===== src/rtl/washing_machine_ctrl_pkg.sv =====
// Purpose : shared state encoding for the washing machine cycle sequencer.
// Latency : n/a (types and constants only).
// Backpressure: n/a.
package washing_machine_ctrl_pkg;

    localparam int STATE_W = 3;

    // Explicit encoding so the front-end and debug tooling can decode the
    // state bus. Encoding 3'b111 is unused and recovers to IDLE.
    typedef enum logic [STATE_W-1:0] {
        IDLE    = 3'd0,
        FILL    = 3'd1,
        ADD_DET = 3'd2,
        WASH    = 3'd3,
        DRAIN   = 3'd4,
        SPIN    = 3'd5,
        DONE    = 3'd6
    } state_t;

endpackage


===== src/rtl/washing_machine_ctrl.sv =====
// Purpose : Moore FSM sequencing one wash cycle (door, soap fill, detergent,
//           wash, drain, rinse fill, rinse wash, drain, spin, done).
// Latency : one clk per transition; actuator outputs decode from state only.
// Backpressure: none; sensor/timer flags are level inputs sampled per state.
//
// Ports:
//   clk, reset (async active-low)
//   close_door, start, fill, detergent, timeout, drained, spin_timeout : status
//   door_lock, motor_on, fill_on, drain_on, done : actuator / phase outputs
//   soapWash, waterWash : registered phase flags
module washing_machine_ctrl
    import washing_machine_ctrl_pkg::*;
(
    input  logic clk,
    input  logic reset,
    input  logic close_door,
    input  logic start,
    input  logic fill,
    input  logic detergent,
    input  logic timeout,
    input  logic drained,
    input  logic spin_timeout,
    output logic door_lock,
    output logic motor_on,
    output logic fill_on,
    output logic drain_on,
    output logic done,
    output logic soapWash,
    output logic waterWash
);

    state_t state;
    state_t state_nxt;
    logic   soap_nxt;
    logic   water_nxt;

    // Next-state and flag update. The same FILL and DRAIN states serve both
    // the soap pass and the rinse pass; the flags select which branch is taken.
    always_comb begin
        state_nxt = state;
        soap_nxt  = soapWash;
        water_nxt = waterWash;
        case (state)
            IDLE: begin
                if (start && close_door) begin
                    state_nxt = FILL;
                end
            end
            FILL: begin
                if (fill) begin
                    if (!soapWash) begin
                        state_nxt = ADD_DET;
                        soap_nxt  = 1'b1;
                    end else begin
                        state_nxt = WASH;
                        water_nxt = 1'b1;
                    end
                end
            end
            ADD_DET: begin
                if (detergent) begin
                    state_nxt = WASH;
                end
            end
            WASH: begin
                if (timeout) begin
                    state_nxt = DRAIN;
                end
            end
            DRAIN: begin
                if (drained) begin
                    state_nxt = waterWash ? SPIN : FILL;
                end
            end
            SPIN: begin
                if (spin_timeout) begin
                    state_nxt = DONE;
                end
            end
            DONE: begin
                state_nxt = IDLE;
                soap_nxt  = 1'b0;
                water_nxt = 1'b0;
            end
            default: begin
                // Unused encoding: return to a clean IDLE.
                state_nxt = IDLE;
                soap_nxt  = 1'b0;
                water_nxt = 1'b0;
            end
        endcase
    end

    always_ff @(posedge clk or negedge reset) begin
        if (!reset) begin
            state     <= IDLE;
            soapWash  <= 1'b0;
            waterWash <= 1'b0;
        end else begin
            state     <= state_nxt;
            soapWash  <= soap_nxt;
            waterWash <= water_nxt;
        end
    end

    // Output decode from the state register only: no input-to-output paths.
    always_comb begin
        door_lock = 1'b0;
        motor_on  = 1'b0;
        fill_on   = 1'b0;
        drain_on  = 1'b0;
        done      = 1'b0;
        case (state)
            FILL: begin
                door_lock = 1'b1;
                fill_on   = 1'b1;
            end
            ADD_DET: begin
                door_lock = 1'b1;
            end
            WASH: begin
                door_lock = 1'b1;
                motor_on  = 1'b1;
            end
            DRAIN: begin
                door_lock = 1'b1;
                drain_on  = 1'b1;
            end
            SPIN: begin
                door_lock = 1'b1;
                motor_on  = 1'b1;
                drain_on  = 1'b1;
            end
            DONE: begin
                // Door released on the completion pulse so it can be opened.
                done = 1'b1;
            end
            default: begin
            end
        endcase
    end

endmodule


===== config.mk =====
export PLATFORM = ihp-sg13g2
export DESIGN_NAME = washing_machine_ctrl
export DESIGN_NICKNAME = d
export VERILOG_FILES = /design/src/rtl/washing_machine_ctrl_pkg.sv /design/src/rtl/washing_machine_ctrl.sv
export SDC_FILE = /design/constraint.sdc
export NUM_CORES = 1
export LEC_CHECK = 0
export BUFFER_PORTS_ARGS = -buffer_cell sg13g2_buf_2
export CORE_AREA = 20 20 83 86
export CTS_CLUSTER_DIAMETER = 200
export DETAILED_ROUTE_END_ITERATION = 12
export DIE_AREA = 0 0 103 106
export HOLD_SLACK_MARGIN = 0.12
export PLACE_DENSITY = 0.35
export SKIP_CTS_REPAIR_TIMING = 1
export SLEW_MARGIN = 20
export SYNTH_ARGS = -nofsm -noshare
export SYNTH_HDL_FRONTEND = slang
export SYNTH_SLANG_ARGS = --single-unit

===== constraint.sdc =====
create_clock -name clk -period 1.1 [get_ports clk]
set_clock_uncertainty 0.1 [all_clocks]
set_input_delay 0.165 -clock clk [delete_from_list [all_inputs] [get_ports clk]]
set_output_delay 0.165 -clock clk [all_outputs]
set_load 0.01 [all_outputs]

==> summary.txt, run 1 <==
Pwr
  – Sw Pwr: 385.5 µW
  – Clock network power share: 0.086
  – Max VDD drop: 0.004385 V
  – Internal power: 784.3 µW
  – Power Total: 1170 µW
  – Combinational Power Share: 0.554
  – Switching share of power: 0.3295
  – Pleak: 0.1796 µW
  – Pwr/cell area: 1274 nW/µm²
  – Sequential power share: 0.360

Global routing
  – Largest net degree at the start of global routing: 9
  – Vias in the first global route: 380
  – All-Layer GR Usage: 0.02216
  – Initial antenna violation count: 0
  – Gr ovfl total: 0
  – First-pass GRT wire length: 2.512 mm

CTS
  – Total CTS buffers: 3
  – H-tree depth: 1
  – Worst skew pair latency: 0.14 ns
  – TritonCTS clock tree: done
  – Clock edge transition at the registers on the reported setup and hold paths: 0.04 ns
  – Longest Clk Path Bufs: 2
  – Root Buffer: buf_2
  – CTS Sinks: 5

Timing
  – Final min period: 1.069 ns
  – Worst Tran Pin Value: 0.1178 ns
  – Worst hold slack: 0.1352 ns
  – Setup TNS: 0 ns
  – Final setup fails: 0
  – Tcrit/Tclk final: 0.9721
  – Final Hold Vio Count: 0
  – RSZ-0062 raised after global routing: yes
  – Max-fanout violation count: 0
  – Slew Viols, Final: 0
  – Max Fclk: 935.2 MHz
  – Max-slew headroom: 0.9530
  – Setup ws final: 0.03074 ns

Worst setup path
  – Reg2Reg Launch Point: state[2]
  – Critical setup path kind: flop to output pin
  – CP endpoint: done
  – CP required: 0.83 ns
  – Crit end category: output pin
  – Critical Path Start Type: flop
  – Max Fanout on Critical Path: 8
  – Critical path origin: state[2]
  – Reg-to-reg endpoint: state[0]
  – Worst Reg2Reg Path Length in Cells: 7
  – Worst Path Arrival: 0.80 ns
  – Reg2Reg Setup Slack: 0.10 ns

Flow run
  – Max_cap viols: 0

Placement
  – I/O Buffers: 15
  – DP Wirelength: 1.380 mm
  – Area post-placement: 849.1 µm²
  – Dpl ws: 0.03310 ns
  – Global placement routability congestion: 0.4708

Worst hold path
  – Worst min-delay path category: primary input to async pin

Floorplan
  – IO Count: 16
  – Num tapcells: 0
  – Die outline height: 106 µm
  – Starting Density: 0.1827
  – Row count: 16
  – Die width: 103 µm
  – Placeable core area: 3774 µm²
  – Die Area: 10920 µm²

Logic synthesis
  – Distinct cells, synth: 22
  – #FFs+latches synth: 5
  – Syn. warnings: 1
  – Mapped cell area: 689.5 µm²
  – Syn nets: 54
  – Synth Instances: 45
  – Avg Inst Size Synth: 15.32 µm²
  – Post-synthesis sequential area ratio: 0.3553

Drt
  – Wire per inst: 21.27 µm
  – DR pass1 iterations: 4
  – Via/cell ratio: 4.880
  – Drt drc: 0
  – Vias: 366
  – Final WL: 1.595 mm
  – Remaining antenna violation count: 0
  – Iteration-0 DRC Markers: 26

Final layout
  – Fraction of layout cells with a size suffix above 1: 0.4000
  – # diodes: 0
  – Fin area: 918.1 µm²
  – Most frequent cells in the layout: buf_2, buf_1, a21oi_1
  – Most common cell after layout, fill and taps aside: buf_2
  – Number of fill cells: 282
  – Net count, final: 85
  – Area grow syn2layout: 33.16%

Outcome
  – Status: completed
## layer usage
layer / part of all wire / vias to the layer above / wire length (µm) / track usage
Metal2: 0.61 / 145 / 976 / 0.06253
Metal4: 0.00063 / 0 / 1 / 0
Metal1: - / 219 / - / -
Metal3: 0.39 / 2 / 617 / 0.03094
Metal5: 0 / - / 0 / 0
## critical path, stage by stage (launching register included)
cell and delay [ns]:
dfrbpq_2 0.20, buf_2 0.10, buf_8 0.08, and2_1 0.10, and2_1 0.09, buf_2 0.08
## metrics by stage
stage	utilization	cells
after detailed placement	0.2250	69
after global routing	0.2433	75
after floorplan	-	45
final	0.2433	75
after global placement	0.2250	69
after CTS	0.2337	73
## synthesized netlist by cell type
master	instances	area share
nor2_1	1	0.011
nand2b_2	2	0.042
and2_1	2	0.026
a221oi_1	1	0.021
nand3_1	1	0.013
buf_16	1	0.066
mux2_1	2	0.053
inv_1	1	0.0079
nor2_2	1	0.016
a21o_1	1	0.018
nor3_1	2	0.026
nand2_1	2	0.021
nand3b_1	1	0.018
o21ai_1	5	0.066
dfrbpq_1	5	0.36
buf_4	1	0.021
a21oi_1	7	0.092
inv_2	1	0.011
nor2b_2	2	0.037
nor2b_1	3	0.039
nand2b_1	2	0.026
or2_1	1	0.013
## final cells by class
| type | count | area, µm² | share of cell area |
|---|---|---|---|
| repair buffers | 28 | 252.2 | 0.2747 |
| clock inverters | 1 | 5.443 | 0.005929 |
| clock buffers | 3 | 27.22 | 0.02964 |
| flip-flops and latches | 5 | 248.6 | 0.2708 |
| multi-input cells | 36 | 372.0 | 0.4051 |
| inverters | 2 | 12.70 | 0.01383 |
## flip-flops by register name (all words and copies together), names as in the netlist
signal / count
soapWash: 1
state: 3
waterWash: 1
## kinds of logic (layout without fill, tap and decap cells)
kind of cell,count (synthesis),count (layout),share of synthesized area
AO/OA/AOI/OAI,14,14,0.1974
buffers and inverters,4,34,0.1053
flip-flops,5,5,0.3553
multiplexers,2,2,0.05263
AND/OR/NAND/NOR,20,20,0.2895
## worst min path at each step
stage,from,endpoint,cells after the start
after floorplan,reset,soapWash,0
after global placement,waterWash,waterWash,2
after detailed placement,waterWash,waterWash,2
after CTS,reset,waterWash,1
after global routing,reset,waterWash,1
final,reset,waterWash,1
## power by group through the flow
stage | Combinational (µW) | Sequential (µW) | Clock, µW
final | 648 | 421 | 100
after floorplan | 439 | 417 | 0
after detailed placement | 616 | 421 | 0
after global routing | 727 | 436 | 112
after CTS | 616 | 419 | 103
after global placement | 627 | 423 | 0
Note: power is estimated with default switching activity, not from simulation.
==> run 2, diff against run 1 <==
Settings changed: HOLD_SLACK_MARGIN 0.12 to default, PLACE_DENSITY 0.35 to 0.39, SETUP_SLACK_MARGIN from default to 0.3.
==> run 2 against run 1 <==
Hold slack improved by 0.0036 ns; register-to-register slack worse by 0.06 ns; sequential power rose by 4%; critical path type unchanged; critical endpoint unchanged; largest cell class unchanged; largest power group unchanged; highest routed layer is now Metal3.
==> summary.txt, run 2 (synthesis gave the netlist of run 1 again) <==
Outcome
  – Status: completed

Floorplan
  – Row count: 16 (unchanged)
  – Die Area: 10920 µm² (unchanged)
  – Starting Density: 0.1827 (unchanged)
  – Num tapcells: 0 (unchanged)
  – Placeable core area: 3774 µm² (unchanged)
  – Die outline height: 106 µm (unchanged)
  – Die width: 103 µm (unchanged)
  – IO Count: 16 (unchanged)

Placement
  – DP Wirelength: 1.315 mm (-4.7%)
  – Cells after DPL: 65 (-5.8%)
  – Dpl ws: 0.06467 ns (+0.03156 ns)
  – Global placement routability congestion: 0.5235 (+11%)
  – Area post-placement: 821.9 µm² (-3.2%)
  – I/O Buffers: 15 (unchanged)

CTS
  – Longest Clk Path Bufs: 2 (unchanged)
  – Worst skew pair latency: 0.14 ns (about the same)
  – CTS Sinks: 5 (unchanged)
  – H-tree depth: 1 (unchanged)
  – Total CTS buffers: 3 (unchanged)
  – Clock edge transition at the registers on the reported setup and hold paths: 0.04 ns (about the same)
  – TritonCTS clock tree: done
  – Root Buffer: buf_2

Global routing
  – All-Layer GR Usage: 0.02139 (-0.0007706)
  – Initial antenna violation count: 0 (unchanged)
  – Largest net degree at the start of global routing: 9 (unchanged)
  – Gr ovfl total: 0 (unchanged)
  – Vias in the first global route: 405 (+6.6%)
  – First-pass GRT wire length: 2.462 mm (-2.0%)

Timing
  – Final min period: 1.069 ns (+0.00003820 ns)
  – Setup ws final: 0.03070 ns (-0.00003820 ns)
  – Worst hold slack: 0.1388 ns (+0.003562 ns)
  – Worst Tran Pin Value: 0.2274 ns (+0.1096 ns)
  – RSZ-0062 raised after global routing: yes
  – Max Fclk: 935.2 MHz (about the same)
  – Max-fanout violation count: 0 (unchanged)
  – Setup TNS: 0 ns (unchanged)
  – Tcrit/Tclk final: 0.9721 (about the same)
  – Max-slew headroom: 0.9093 (-0.04372)
  – Slew Viols, Final: 0 (unchanged)
  – Final Hold Vio Count: 0 (unchanged)
  – Final setup fails: 0 (unchanged)

Worst setup path
  – Critical Path Start Type: flop
  – Worst Path Arrival: 0.80 ns (about the same)
  – Crit end category: output pin
  – CP required: 0.83 ns (about the same)
  – Max Fanout on Critical Path: 7 (-1)
  – Worst Reg2Reg Path Length in Cells: 6 (-1)
  – Critical setup path kind: flop to output pin

Final layout
  – # diodes: 0 (unchanged)
  – Net count, final: 87 (+2.4%)
  – Most common cell after layout, fill and taps aside: buf_2
  – Area grow syn2layout: 37.37%
  – Most frequent cells in the layout: buf_2, buf_1, a21oi_1
  – Fin area: 947.1 µm² (+3.2%)
  – Max reg flops: 3 (unchanged)
  – Finished Layout Cells: 77 (+2.7%)
  – Largest regs: state x3, soapWash x1, waterWash x1
  – Number of fill cells: 287 (+1.8%)
  – Largest Register: state
  – Fraction of layout cells with a size suffix above 1: 0.4545 (+0.05455)

Pwr
  – Max VDD drop: 0.006591 V (+50%)
  – Pleak: 0.1771 µW (-1.4%)
  – Pwr/cell area: 1283 nW/µm² (+0.70%)

Drt
  – Wire per inst: 21.61 µm (+1.6%)
  – Iteration-0 DRC Markers: 21 (-19%)
  – Remaining antenna violation count: 0 (unchanged)
  – Drt drc: 0 (unchanged)
  – DR pass1 iterations: 4 (unchanged)
  – Via/cell ratio: 5.143 (+5.4%)
  – Vias: 396 (+8.2%)
  – Final WL: 1.664 mm (+4.3%)

Flow run
  – Max_cap viols: 0 (unchanged)

Worst hold path
  – Worst min-delay path category: primary input to async pin
==> run 2: cell types whose count changed in the layout (fill, tap and decap cells not counted), sizes merged <==
cell,previous run,this run
buf,31,33
==> run 2: path summary, 6_finish.rpt <==
path                       slack, ns         to       from
max reg2reg                     0.04   state[0]   state[2]
min reg2reg                     0.23  waterWash  waterWash
min                             0.14  waterWash      reset
max in group asynchronous       0.74   state[2]      reset
max                             0.03       done   state[2]
min in group clk                0.15   soapWash       fill
==> run 2: cell type report <==
cell class,instances,area (µm²),area share
clock buffers,3,27.22,0.02874
flip-flops and latches,5,250.4,0.2644
inverters,2,12.70,0.01341
clock inverters,1,5.443,0.005747
multi-input cells,36,382.8,0.4042
repair buffers,30,268.5,0.2835
==> run 2: metrics by stage <==
step / util / total power [µW]
2_1_floorplan: - / 885.6
3_3_place_gp: 0.2178 / 1017
3_5_place_dp: 0.2178 / 1010
4_1_cts: 0.2264 / 1116
5_1_grt: 0.2510 / 1314
6_report: 0.2510 / 1215
==> run 2: power breakdown <==
group / internal [µW] / switching [µW]
registers: 369 / 67.2
clock network: 56.2 / 48.4
logic: 377 / 298
==> run 2: layer usage <==
layer,global-route usage,up-vias,wire length (µm)
Metal5,0,-,0
Metal4,0,0,0
Metal3,0.04147,0,915
Metal2,0.04414,173,749
Metal1,-,223,-
==> run 2: critical path, cell delays in order, from the launching register on <==
cell      delay (ns)
dfrbpq_2        0.22
buf_2           0.10
buf_8           0.07
and2_2          0.10
and2_1          0.09
buf_2           0.08
==> run 3, diff against run 2 <==
Settings changed: BUFFER_PORTS_ARGS -buffer_cell sg13g2_buf_2 to default, DONT_BUFFER_PORTS from default to 1, PLACE_DENSITY 0.39 to 0.34.
==> run 3 against run 2 <==
Via count decreased by 17%; count of clock-buffer cells in the layout unchanged; utilization down 1.9 points; sequential power increased by 2%; setup slack improved by 0.030 ns; global-route usage is 0.058 points higher; non-clock buffer count fell by 17; hold slack worse by 0.12 ns; critical path type is now flop to flop; largest power group unchanged; highest routed layer unchanged.
==> summary.txt, run 3 (synthesis gave the netlist of run 1 again) <==
Global routing
  – Vias in the first global route: 360 (-11%)
  – Initial antenna violation count: 0 (unchanged)
  – GR peak layer: Metal2
  – Metal2 usage: 0.05379 (+0.009655)
  – Metal4 Use GR: 0 (unchanged)
  – All-Layer GR Usage: 0.02196 (+0.0005780)
  – GRT Metal3 Usage: 0.03654 (-0.004937)
  – First-pass GRT wire length: 2.412 mm (-2.0%)
  – Largest net degree at the start of global routing: 9 (unchanged)
  – Gr ovfl total: 0 (unchanged)

Pwr
  – Power Total: 1262 µW (+3.8%)
  – Max VDD drop: 0.003620 V (-45%)
  – Sequential power share: 0.353 (-0.006)
  – Combinational Power Share: 0.568 (+0.013)
  – Pleak: 0.1849 µW (+4.4%)
  – Switching share of power: 0.3378 (-0.002550)
  – Pwr/cell area: 1440 nW/µm² (+12%)
  – Clock network power share: 0.079 (-0.007)
  – Sw Pwr: 426.3 µW (+3.1%)
  – Internal power: 835.6 µW (+4.2%)

Drt
  – Wire per inst: 28.63 µm (+32%)
  – Vias: 328 (-17%)
  – Drt drc: 0 (unchanged)
  – Via/cell ratio: 5.467 (+6.3%)
  – Iteration-0 DRC Markers: 5 (-76%)
  – DR pass1 iterations: 3 (-1)
  – Final WL: 1.718 mm (+3.2%)
  – Remaining antenna violation count: 0 (unchanged)

Flow run
  – Max_cap viols: 0 (unchanged)

Floorplan
  – Die width: 103 µm (unchanged)
  – Num tapcells: 0 (unchanged)
  – Placeable core area: 3774 µm² (unchanged)
  – Row count: 16 (unchanged)
  – Die Area: 10920 µm² (unchanged)
  – Starting Density: 0.1827 (unchanged)
  – Die outline height: 106 µm (unchanged)
  – IO Count: 16 (unchanged)

Timing
  – Max-slew headroom: 0.9402 (+0.03093)
  – Max Fclk: 962.2 MHz (+2.9%)
  – Final Hold Vio Count: 0 (unchanged)
  – Slew Viols, Final: 0 (unchanged)
  – Final setup fails: 0 (unchanged)
  – Worst Tran Pin Value: 0.1499 ns (-0.07755 ns)
  – RSZ-0062 raised after global routing: yes
  – Max-fanout violation count: 0 (unchanged)
  – Final min period: 1.039 ns (-0.02997 ns)
  – Tcrit/Tclk final: 0.9449 (-0.02724)
  – Setup ws final: 0.06066 ns (+0.02997 ns)

CTS
  – Longest Clk Path Bufs: 2 (unchanged)
  – Root Buffer: buf_2
  – CTS Sinks: 5 (unchanged)
  – Clock edge transition at the registers on the reported setup and hold paths: 0.04 ns (about the same)
  – TritonCTS clock tree: done
  – H-tree depth: 1 (unchanged)
  – Worst skew pair latency: 0.14 ns (about the same)
  – Total CTS buffers: 3 (unchanged)

Worst setup path
  – Critical setup path kind: flop to flop
  – Worst Reg2Reg Path Length in Cells: 6 (unchanged)
  – Critical Path Start Type: flop
  – Reg2Reg Setup Slack: 0.06 ns (+0.02 ns)
  – Crit end category: flop
  – Max Fanout on Critical Path: 7 (unchanged)
  – CP required: 1.02 ns (+0.19 ns)
  – Worst Path Arrival: 0.96 ns (+0.16 ns)

Final layout
  – Number of fill cells: 274 (-4.5%)
  – Largest Register: state
  – # diodes: 0 (unchanged)
  – Most frequent cells in the layout: buf_2, o21ai_1, buf_1
  – Final Util: 0.2322 (-0.01875)
  – Multi-input logic area: 413.7 µm² (+8.1%)
  – Largest regs: state x3, soapWash x1, waterWash x1
  – Most common cell after layout, fill and taps aside: buf_2
  – Net count, final: 70 (-20%)
  – Max reg flops: 3 (unchanged)
  – Area grow syn2layout: 27.11%
  – Fraction of layout cells with a size suffix above 1: 0.4833 (+0.02879)
  – Seq. cell area: 250.4 µm² (unchanged)

Placement
  – DP Wirelength: 1.356 mm (+3.1%)
  – Global placement routability congestion: 0.5139 (-1.8%)
  – Dpl ws: 0.04772 ns (-0.01695 ns)
  – I/O Buffers: 0 (-15)

Worst hold path
  – Worst min-delay path category: primary input to async pin

Outcome
  – Status: completed
[run 3: cell count changes in the layout (fill, tap and decap cells not counted), sizes merged]
cell / before / now
buf: 33 / 16
[run 3: metrics by stage]
stage / area, µm² / hold WS (ns) / std cells / TNS, ns
global placement: 709.4 / 0.1648 / 51 / 0
floorplan: 704.0 / 0.1620 / 45 / 0
detailed placement: 709.4 / 0.1649 / 51 / 0
finish: 876.4 / 0.01911 / 60 / 0
CTS: 742.1 / 0.01429 / 55 / -0.02506
global route: 876.4 / 0.001181 / 60 / 0
[run 3: routing by layer]
metal / routed length (µm) / share of wire
Metal2: 956 / 0.56
Metal3: 761 / 0.44
Metal4: 0 / 0
Metal5: 0 / 0
[run 3: cell type report]
class | instances | area share
Clock inverter | 1 | 0.006211
Inverter | 2 | 0.01449
Clock buffer | 3 | 0.03106
Multi-Input combinational cell | 36 | 0.4720
Sequential cell | 5 | 0.2857
Timing Repair Buffer | 13 | 0.1905
[run 3: final timing paths]
check | startpoint | endpoint
max | state[2] | state[2]
min | reset | soapWash
max reg2reg | state[2] | state[2]
min reg2reg | state[1] | soapWash
max in group asynchronous | reset | waterWash
min in group clk | fill | soapWash
[run 3: critical path, stage by stage (launching register included)]
cell and delay, ns:
dfrbpq_2 0.20, buf_8 0.09, buf_1 0.07, nor2_2 0.03, a221oi_1 0.15, buf_2 0.12, mux2_1 0.15
[run 3: power groups by stage]
| stage | registers, µW | clock network [µW] | logic [µW] |
|---|---|---|---|
| 2_1_floorplan | 430 | 0 | 456 |
| 3_3_place_gp | 456 | 0 | 535 |
| 3_5_place_dp | 456 | 0 | 529 |
| 4_1_cts | 454 | 105 | 530 |
| 5_1_grt | 457 | 119 | 782 |
| 6_report | 446 | 100 | 716 |
